--- src/rtl/sad_accumulator.sv ---
// sad_accumulator: sums a fixed-length block of absolute-difference samples
// (SAD), tracks the block maximum, and hands the result to a downstream
// consumer over a valid/ready handshake.
//
//   state | meaning
//   ACCUM | accepting samples into acc / run_max, in_ready=1, out_valid=0
//   HOLD  | completed block held on sum / max_diff, in_ready=0, out_valid=1
module sad_accumulator #(
  parameter int DATA_W    = 5,
  parameter int BLOCK_LEN = 16,
  parameter int CNT_W     = 4,
  parameter int SUM_W     = 9
) (
  input  logic              clk,
  input  logic              rst_n,
  input  logic              in_valid,
  output logic              in_ready,
  input  logic [DATA_W-1:0] diff,
  output logic              out_valid,
  input  logic              out_ready,
  output logic [SUM_W-1:0]  sum,
  output logic [DATA_W-1:0] max_diff,
  output logic [CNT_W-1:0]  sample_idx
);

  typedef enum logic {
    ACCUM = 1'b0,
    HOLD  = 1'b1
  } state_t;

  state_t             state;
  logic [SUM_W-1:0]   acc;
  logic [DATA_W-1:0]  run_max;

  logic [SUM_W-1:0]   acc_next;
  logic [DATA_W-1:0]  max_next;
  logic               last_sample;

  // Next-value arithmetic; diff only reaches the registers when a sample is
  // actually accepted, so an undriven diff during idle cycles stays out of acc.
  assign acc_next    = acc + SUM_W'(diff);
  assign max_next    = (diff > run_max) ? diff : run_max;
  assign last_sample = (sample_idx == CNT_W'(BLOCK_LEN - 1));

  // Block FSM with registered handshake outputs and result registers.
  always_ff @(posedge clk) begin
    if (!rst_n) begin
      state      <= ACCUM;
      in_ready   <= 1'b1;
      out_valid  <= 1'b0;
      acc        <= '0;
      run_max    <= '0;
      sample_idx <= '0;
      sum        <= '0;
      max_diff   <= '0;
    end else begin
      case (state)
        ACCUM: begin
          if (in_valid) begin
            if (last_sample) begin
              sum        <= acc_next;
              max_diff   <= max_next;
              acc        <= '0;
              run_max    <= '0;
              sample_idx <= '0;
              state      <= HOLD;
              in_ready   <= 1'b0;
              out_valid  <= 1'b1;
            end else begin
              acc        <= acc_next;
              run_max    <= max_next;
              sample_idx <= sample_idx + CNT_W'(1);
            end
          end
        end
        HOLD: begin
          // The handoff edge consumes no input: one bubble per block.
          if (out_ready) begin
            state     <= ACCUM;
            in_ready  <= 1'b1;
            out_valid <= 1'b0;
          end
        end
        default: begin
          state     <= ACCUM;
          in_ready  <= 1'b1;
          out_valid <= 1'b0;
        end
      endcase
    end
  end

endmodule

--- config.mk ---
export PLATFORM = asap7
export DESIGN_NAME = sad_accumulator
export DESIGN_NICKNAME = d
export VERILOG_FILES = /design/src/rtl/sad_accumulator.sv
export SDC_FILE = /design/constraint.sdc
export NUM_CORES = 1
export LEC_CHECK = 0
export ABC_AREA = 1
export BUFFER_PORTS_ARGS = -buffer_cell BUFx4_ASAP7_75t_R
export CORE_AREA = 1 1 10.5 8.4
export CORNER = BC
export DETAILED_ROUTE_END_ITERATION = 8
export DIE_AREA = 0 0 11.5 9.4
export GPL_TIMING_DRIVEN = 0
export PLACE_DENSITY = 0.69
export SETUP_SLACK_MARGIN = 2.0
export SLEW_MARGIN = 20
export SYNTH_ARGS = -nofsm -noshare
export SYNTH_HDL_FRONTEND = slang
export SYNTH_SLANG_ARGS = --single-unit
--- constraint.sdc ---
# times in ps, capacitances in fF
create_clock -name clk -period 150 [get_ports clk]
set_input_delay 22.5 -clock clk [delete_from_list [all_inputs] [get_ports clk]]
set_output_delay 22.5 -clock clk [all_outputs]
set_load 0.5 [all_outputs]
==> results.py, run 1 <==
metrics = {
    "global_routing": {
        "grt_pass1_wl_microns": 890,
        "grt_pass1_vias": 2014,
        "grt.m2_usage_pct": 15.1,
        "use_m3_pct": 12.3,
        "grtUsagem4_pct": 2.16,
        "grt_max_degree": 12,
        "grt_use_total_pct": 6.48,
        "top_usage_layer": "M2",
        "overflow": 0,
    },
    "min_path": {
        "hold_depth": 3,
        "hold_class": "in -> reg",
        "holdPathEnd": "state",
        "hp-start": "out_ready",
    },
    "clocking": {
        "cts_made_buffers": 5,
        "holdBufCountCts": 0,
        "clk_latency_ps": 39,
        "htree_levels": 2,
        "clock_path_buffers": 2,
        "cts.sinks": 35,
        "cts_tree": "done",
        "root_buffer": "BUFx2",
        "clkSlewWorstSetupHoldPaths_ps": 26,
    },
    "floorplanning": {
        "rows": 27,
        "core_area_sq_um": 68.9,
        "ios": 29,
        "dieArea_sq_um": 108,
        "die_width_microns": 11.5,
        "floorplan.initialDensity_pct": 42.8,
        "die_height_microns": 9.40,
    },
    "synth": {
        "syn_area_sq_um": 29.5,
        "syn_area_per_cell_sq_um": 0.122,
        "syn-num-nets": 252,
        "synth_warnings": 1,
        "ys_types": 31,
        "yosys_register_bits": 35,
        "syn_inst": 242,
        "yosysSeqAreaShare_pct": 34.6,
    },
    "finish": {
        "diodes": 0,
        "most-common-layout-cells": "47 x INVx1, 33 x DFFHQNx1, 28 x BUFx3, 27 x BUFx4, 22 x OAI21x1",
        "drive_above_1_share_pct": 38.0,
        "layout_commonest_cell": "INVx1",
        "fin_nets": 317,
        "n_fill_cell": 381,
        "instances_no_fill": 362,
        "syn_to_final_growth_pct": 30.2,
    },
    "job": {
        "drv_cap": 0,
    },
    "timing": {
        "min_period_ps": 168,
        "clock_skew_ps": 3.56,
        "fin_setup_tns_ps": -181,
        "tightest_slew_ps": 45.6,
        "relSlewSlack_pct": 85.8,
        "slew_violations": 0,
        "rsz0062_at_grt": "true",
        "finalSetupViolCount": 20,
        "hold_viol": 0,
        "max_freq_mhz": 5960,
        "worst_slack_ps": -17.9,
        "fin_crit_sh_pct": 112,
        "timing.hold.ws_ps": 4.55,
    },
    "route": {
        "wl_microns": 547,
        "ant_nets": 0,
        "drt-initial-drc-count": 38,
        "firstDrtPassIters": 4,
        "wl_per_cell_microns": 1.51,
        "viasPerCell": 5.84,
        "via_count": 2114,
        "drc": 0,
    },
    "critical_path": {
        "worst-r2r-cell-count": 7,
        "path_max_fanout": 4,
        "worstPathCellList": "XOR2x2 -> NOR2x1 -> AOI21x1 -> INVx1 -> NAND2x1 -> NAND2x1 -> OAI22x1",
        "critPathSlowestCell": "DFFHQNx1",
        "required_ps": 179,
        "rr_startpoint": "acc[4]",
        "cp-start-kind": "flop",
        "worstPathArrival_ps": 196,
        "timing.rr.end": "sum[5]",
        "crit_path_end_kind": "flop",
        "cp_slowest_stage_delay_ps": 50,
        "rrSetupSlack_ps": -18,
        "crit_type": "reg -> reg",
        "crit_top_cell": "NAND2x1",
    },
    "status": {
        "status": "complete, but fails checks",
        "violations": "negative setup slack",
    },
    "pwr": {
        "totalPowerFinal_mw": 0.826,
        "ir_worst_vdd_uv": 5980,
        "leakagePower_nw": 25.7,
        "p_per_area_nw_per_um2": 21500,
    },
    "placed_design": {
        "place_inst": 324,
        "place_hpwl_microns": 398,
        "io_buffers": 28,
        "gp_congestion": 0.521,
    },
}
layout make-up:
class	count	area [sq um]	area share [%]
clock buffers	7	0.714	1.86
multi-input cells	141	16.4	42.7
clock inverters	1	0.0729	0.190
flip-flops and latches	35	10.2	26.7
plain buffers	9	1.08	2.81
inverters	57	2.67	6.95
well taps	54	1.57	4.10
repair buffers	58	5.67	14.8
logic make-up after synthesis:
| family | count (synthesis) | synth area share [%] |
|---|---|---|
| flops | 35 | 34.6 |
| xor+xnor | 6 | 3.36 |
| simple gates | 69 | 22.8 |
| compound gates | 65 | 26.4 |
| buf+inv | 66 | 12.1 |
| fa+ha+maj | 1 | 0.692 |
registers in the layout, indices dropped and copies added, names as in the netlist:
register,flops
acc,9
in_ready,1
max_diff,5
out_valid,1
run_max,5
sample_idx,4
state,1
sum,9
report_power, final:
| group | leakage [nW] | switching (mW) | internal (mW) |
|---|---|---|---|
| clock network | 0.582 | 0.124 | 0.110 |
| logic | 19.3 | 0.115 | 0.105 |
| registers | 5.78 | 0.00837 | 0.364 |
worst max path at each step:
stage / slack, ps / start / cells after the start / end
floorplan: -16 / acc[2] / 7 / acc[7]
global placement: -27 / diff[1] / 9 / acc[7]
detailed placement: -28 / acc[2] / 7 / acc[7]
CTS: -19 / acc[4] / 7 / sum[5]
global route: -23 / acc[2] / 8 / sum[5]
finish: -18 / acc[4] / 7 / sum[5]
cell usage after synthesis, drive strengths merged:
| master | n | share of area [%] |
|---|---|---|
| OA21 | 2 | 0.69 |
| OR2 | 1 | 0.30 |
| INV | 57 | 8.9 |
| FA | 1 | 0.69 |
| AND2 | 8 | 2.4 |
| XNOR2 | 2 | 1.1 |
| XOR2 | 4 | 2.3 |
| DFFHQN | 35 | 35 |
| OA22 | 2 | 0.99 |
| NOR3 | 6 | 3.3 |
| AOI22 | 2 | 0.99 |
| AND3 | 5 | 1.5 |
| NAND2 | 19 | 5.6 |
| BUF | 9 | 3.2 |
| OA211 | 2 | 0.79 |
| OAI22 | 3 | 1.5 |
| AO21 | 7 | 2.1 |
| AOI21 | 14 | 5.5 |
| NAND3 | 2 | 1.1 |
| AO22 | 10 | 4.4 |
| AOI221 | 1 | 0.69 |
| NOR2 | 28 | 8.7 |
| OAI21 | 22 | 8.7 |
per-layer routing:
| layer | wire [microns] | up-vias |
|---|---|---|
| M1 | - | 882 |
| M2 | 243 | 1117 |
| M3 | 248 | 89 |
| M4 | 37 | 26 |
| M5 | 18 | 0 |
| M6 | 0 | 0 |
| M7 | 0 | - |
what timing repair did:
item                       4_1_cts  5_1_grt
setup buffers                   21        8
pin swaps                       23       21
setup endpoints to repair       29       26
gates resized for setup          8        2
gates cloned                     1        0
metrics by stage:
stage | setup slack [ps] | area, sq um | utilization, %
6_report | -17.9 | 38.4 | 55.7
5_1_grt | -23.1 | 38.4 | 55.7
4_1_cts | -19.2 | 37.7 | 54.7
3_5_place_dp | -28.0 | 34.5 | 50.1
3_3_place_gp | -27.0 | 34.5 | 50.1
2_1_floorplan | -15.7 | 30.0 | -
critical path, delay by kind of cell, from the launching register on:
family	cells	cell delay (ps)
flops	1	50
simple gates	3	37
xor+xnor	1	33
compound gates	2	27
buf+inv	1	10
(Power assumes the default switching activity.)
==> run 2: changes to the inputs <==
Settings changed: ABC_CLOCK_PERIOD_IN_PS set to 150, CTS_BUF_LIST set to BUFx4_ASAP7_75t_R.
==> run 2 against run 1 <==
Against the previous run:
- the flow still finishes with violations (negative setup slack)
- total power shrank 2.1%
- hold slack got worse by 1.7 ps
- non-clock buffer count shrank 1
- routed wire length is 0.55% lower
- clock-buffer cell count down 2
- first-iteration DRC count rose by 45%
- critical path type unchanged
- register-to-register slack better by 3 ps
- largest cell class unchanged
==> results.py, run 2 (same netlist as run 1, synthesis figures left out) <==
metrics = {
    "status": {
        "status": "complete, but fails checks",
        "violations": "negative setup slack",
    },
    "timing": {
        "relSlewSlack_pct": 85.7,
        "timing.hold.ws_ps": 2.88,
        "min_period_ps": 165,
        "rsz0062_at_grt": "true",
        "max_freq_mhz": 6060,
        "tightest_slew_ps": 45.8,
        "fin_crit_sh_pct": 110,
        "clock_skew_ps": 2.37,
        "worst_slack_ps": -15.0,
        "hold_viol": 0,
        "slew_violations": 0,
        "fin_setup_tns_ps": -133,
        "finalSetupViolCount": 20,
    },
    "finish": {
        "drive_above_1_share_pct": 39.1,
        "syn_to_final_growth_pct": 30.3,
        "diodes": 0,
        "top_regs": "acc (9), sum (9)",
        "instances_no_fill": 361,
        "design_area_sq_um": 38.4,
        "most-common-layout-cells": "47 x INVx1, 33 x DFFHQNx1, 32 x BUFx4, 28 x BUFx3, 22 x OAI21x1",
        "final_util_pct": 55.8,
        "fin_nets": 316,
        "layout_commonest_cell": "INVx1",
    },
    "global_routing": {
        "overflow": 0,
        "grt_pass1_wl_microns": 899,
        "grt_max_degree": 12,
        "grt_use_total_pct": 6.50,
        "grt_pass1_vias": 2047,
    },
    "route": {
        "via_count": 2120,
        "m4WireLength_microns": 36,
        "wl_microns": 544,
        "wl_per_cell_microns": 1.51,
        "firstDrtPassIters": 3,
        "drc": 0,
        "wl_m2_microns": 240,
        "maxUsedRoutingLayer": "M5",
        "ant_nets": 0,
        "viasPerCell": 5.87,
        "wl_m3_microns": 249,
        "drt-initial-drc-count": 55,
    },
    "clocking": {
        "cts_tree": "done",
        "htree_levels": 2,
        "cts_made_buffers": 5,
        "clk_latency_ps": 42,
        "root_buffer": "BUFx4",
        "clock_path_buffers": 2,
        "clkSlewWorstSetupHoldPaths_ps": 17,
        "cts.sinks": 35,
    },
    "placed_design": {
        "pre_cts_ws_ps": -28.0,
        "placed_area_sq_um": 34.5,
        "io_buffers": 28,
        "place_hpwl_microns": 398,
        "gp_congestion": 0.521,
        "place_inst": 324,
    },
    "floorplanning": {
        "die_width_microns": 11.5,
        "core_area_sq_um": 68.9,
        "rows": 27,
        "ios": 29,
        "dieArea_sq_um": 108,
        "die_height_microns": 9.40,
        "floorplan.initialDensity_pct": 42.8,
    },
    "critical_path": {
        "worstPathCellList": "BUFx6f -> XOR2x1 -> NOR2x1 -> AOI21x1 -> INVx1 -> NAND2x1 -> NAND2x1 -> OAI22x1",
        "critPathSlowestCell": "DFFHQNx1",
        "cp-start-kind": "flop",
        "crit_path_end_kind": "flop",
        "crit_top_cell": "NAND2x1",
        "worst-path-buf-inv": 2,
        "path_max_fanout": 6,
        "crit_family": "flip-flops",
        "required_ps": 181,
        "worstPathArrival_ps": 196,
        "crit_type": "reg -> reg",
        "cp_slowest_stage_delay_ps": 40,
    },
    "pwr": {
        "p_per_area_nw_per_um2": 21100,
        "totalPowerFinal_mw": 0.809,
        "ir_worst_vdd_uv": 5900,
        "leakagePower_nw": 25.7,
    },
    "job": {
        "drv_cap": 0,
    },
    "min_path": {
        "hold_class": "in -> reg",
    },
}
## run 2: cell count changes in the layout (fill, tap and decap cells not counted), sizes merged
cell	previous run	this run
BUF	74	71
INV	58	60
## run 2: power breakdown
group / switching (mW) / total, mW / internal [mW] / leakage (nW)
sequential: 0.00825 / 0.374 / 0.366 / 5.78
combinational: 0.116 / 0.220 / 0.104 / 19.4
clock: 0.128 / 0.216 / 0.0877 / 0.495
## run 2: worst reg2reg max path, stage delays in order (launching register included)
cell and delay [ps]:
DFFHQNx1 40, BUFx6f 16, XOR2x1 23, NOR2x1 16, AOI21x1 17, INVx1 10
NAND2x1 13, NAND2x1 9, OAI22x1 9
## run 2: layout make-up
| cell class | instances | area [sq um] |
|---|---|---|
| Inverter | 57 | 2.67 |
| Sequential cell | 35 | 10.2 |
| Fill cell | 368 | 30.5 |
| Clock buffer | 5 | 0.510 |
| Tap cell | 54 | 1.57 |
| Timing Repair Buffer | 58 | 5.67 |
| Buffer | 8 | 0.933 |
| Clock inverter | 3 | 0.190 |
| Multi-Input combinational cell | 141 | 16.6 |
## run 2: worst paths after layout
check                           startpoint      to  slack (ps)  depth (start not counted)
worst max-delay path                acc[3]  sum[5]         -15                          8
worst min-delay path             out_ready   state           3                          3
worst max register to register      acc[3]  sum[5]         -15                          8
worst min register to register      sum[4]  sum[4]          35                          1
## run 2: per-layer routing
metal | global-route usage (%) | up-vias
M1 | - | 879
M2 | 15.4 | 1136
M3 | 12.2 | 82
M4 | 2.16 | 23
M5 | 1.92 | 0
M6 | 0 | 0
M7 | 0 | -
## run 2: what timing repair did
action / 4_1_cts / 5_1_grt
pin swaps: 30 / 19
hold buffers: 0 / 0
gates cloned: 1 / 0
setup endpoints to repair: 29 / 24
setup buffers: 25 / 4
gates resized for setup: 10 / 4
==> run 3: changes to the inputs <==
Settings changed: CAP_MARGIN set to 20, MAX_ROUTING_LAYER set to M5.
==> run 3 against run 2 <==
Against the previous run:
- the run still ends with negative setup slack unresolved
- sequential share of layout area fell by 0.091 points
- fmax rose by 0.16%
- first-iteration DRC count fell by 33%
- setup slack improved by 0.26 ps
- global-route usage rose by 2.0 points
- routed wire length fell by 0.55%
==> results.py, run 3 (same netlist as run 1, synthesis figures left out) <==
metrics = {
    "floorplanning": {
        "die_width_microns": 11.5,
        "dieArea_sq_um": 108,
        "rows": 27,
        "floorplan.initialDensity_pct": 42.8,
        "core_area_sq_um": 68.9,
        "die_height_microns": 9.40,
        "ios": 29,
    },
    "route": {
        "wl_microns": 541,
        "viasPerCell": 5.77,
        "wl_per_cell_microns": 1.50,
        "drt-initial-drc-count": 37,
        "via_count": 2083,
        "drc": 0,
        "firstDrtPassIters": 3,
        "ant_nets": 0,
    },
    "critical_path": {
        "crit_type": "reg -> reg",
        "timing.rr.end": "sum[5]",
        "worst-r2r-cell-count": 8,
        "critPathLaunch": "acc[3]",
        "crit_path_end_kind": "flop",
        "cp-start-kind": "flop",
        "worstPathArrival_ps": 196,
        "worstSetupEndpoint": "sum[5]",
        "path_max_fanout": 6,
        "rrSetupSlack_ps": -15,
        "required_ps": 181,
        "rr_startpoint": "acc[3]",
    },
    "clocking": {
        "cts_tree": "done",
        "clk_latency_ps": 42,
        "clock_path_buffers": 2,
        "htree_levels": 2,
        "root_buffer": "BUFx4",
        "cts.sinks": 35,
        "cts_made_buffers": 5,
        "holdBufCountCts": 0,
        "clkSlewWorstSetupHoldPaths_ps": 17,
    },
    "timing": {
        "worst_slack_ps": -14.7,
        "slew_violations": 0,
        "hold_viol": 0,
        "rsz0062_at_grt": "true",
        "finalSetupViolCount": 19,
        "relSlewSlack_pct": 85.7,
        "min_period_ps": 165,
        "tightest_slew_ps": 45.7,
        "max_freq_mhz": 6070,
        "clock_skew_ps": 2.24,
        "fin_crit_sh_pct": 110,
    },
    "global_routing": {
        "grt_pass1_wl_microns": 901,
        "grt_max_degree": 12,
        "grt_pass1_vias": 2042,
        "overflow": 0,
        "grt_use_total_pct": 8.46,
    },
    "placed_design": {
        "gp_congestion": 0.553,
        "pre_cts_ws_ps": -28.1,
        "place_hpwl_microns": 398,
        "placed_area_sq_um": 34.5,
        "place_inst": 324,
        "io_buffers": 28,
    },
    "finish": {
        "top_regs": "acc (9), sum (9)",
        "syn_to_final_growth_pct": 30.7,
        "instances_no_fill": 361,
        "design_area_sq_um": 38.5,
        "final_util_pct": 56.0,
        "fin_nets": 316,
        "diodes": 0,
        "layout_commonest_cell": "INVx1",
        "most-common-layout-cells": "47 x INVx1, 33 x DFFHQNx1, 32 x BUFx4, 28 x BUFx3, 22 x OAI21x1",
        "drive_above_1_share_pct": 39.4,
    },
    "pwr": {
        "ir_worst_vdd_uv": 5870,
        "p_per_area_nw_per_um2": 21000,
        "totalPowerFinal_mw": 0.810,
        "leakagePower_nw": 25.7,
    },
    "status": {
        "status": "complete, but fails checks",
        "violations": "negative setup slack",
    },
    "job": {
        "drv_cap": 0,
    },
    "min_path": {
        "hold_class": "in -> reg",
    },
}
-- run 3: repair_timing --
action	CTS	global route
hold endpoints to repair	0	0
cloned	1	0
endpoints found under the setup margin	29	24
setup buffers	25	4
pin swaps	27	17
resized for setup	10	5
-- run 3: worst max-delay path: stages, from the launching register on --
cell and delay, ps:
DFFHQNx1 40, BUFx6f 16, XOR2x1 22, NOR2x1 15
AOI21x1 17, INVx1 10, NAND2x1 13, NAND2x1 9
OAI22x1 9
-- run 3: worst min path at each step --
stage / start / end / cells past startpoint / slack (ps)
floorplan: out_ready / state / 2 / 30
global placement: sum[4] / sum[4] / 1 / 35
detailed placement: max_diff[0] / max_diff[0] / 1 / 35
CTS: out_ready / state / 3 / 2
global route: out_ready / state / 3 / 2
finish: out_ready / state / 3 / 3
-- run 3: power breakdown --
part           switching, mW  internal, mW
clock network          0.127        0.0877
logic                  0.118         0.104
registers            0.00826         0.366
-- run 3: routing by layer --
| metal | vias up | wire length, microns | global-route usage (%) |
|---|---|---|---|
| M6 | 0 | 0 | - |
| M1 | 878 | - | - |
| M3 | 76 | 247 | 12.1 |
| M5 | 0 | 18 | 2.08 |
| M2 | 1104 | 242 | 15.5 |
| M7 | - | 0 | - |
| M4 | 25 | 32 | 2.01 |
-- run 3: metrics by stage --
step                      hold slack [ps]  TNS [ps]
after floorplan                      30.0      -210
after global placement               34.8      -477
after global routing                 1.67      -236
after detailed placement             35.0      -513
final                                2.68      -138
after CTS                            2.41      -144
-- run 3: final cells by class --
cell class | count | area [sq um]
Buffer | 8 | 0.933
Sequential cell | 35 | 10.2
Clock inverter | 3 | 0.190
Timing Repair Buffer | 58 | 5.67
Inverter | 57 | 2.67
Fill cell | 365 | 30.3
Multi-Input combinational cell | 141 | 16.8
Clock buffer | 5 | 0.510
Tap cell | 54 | 1.57
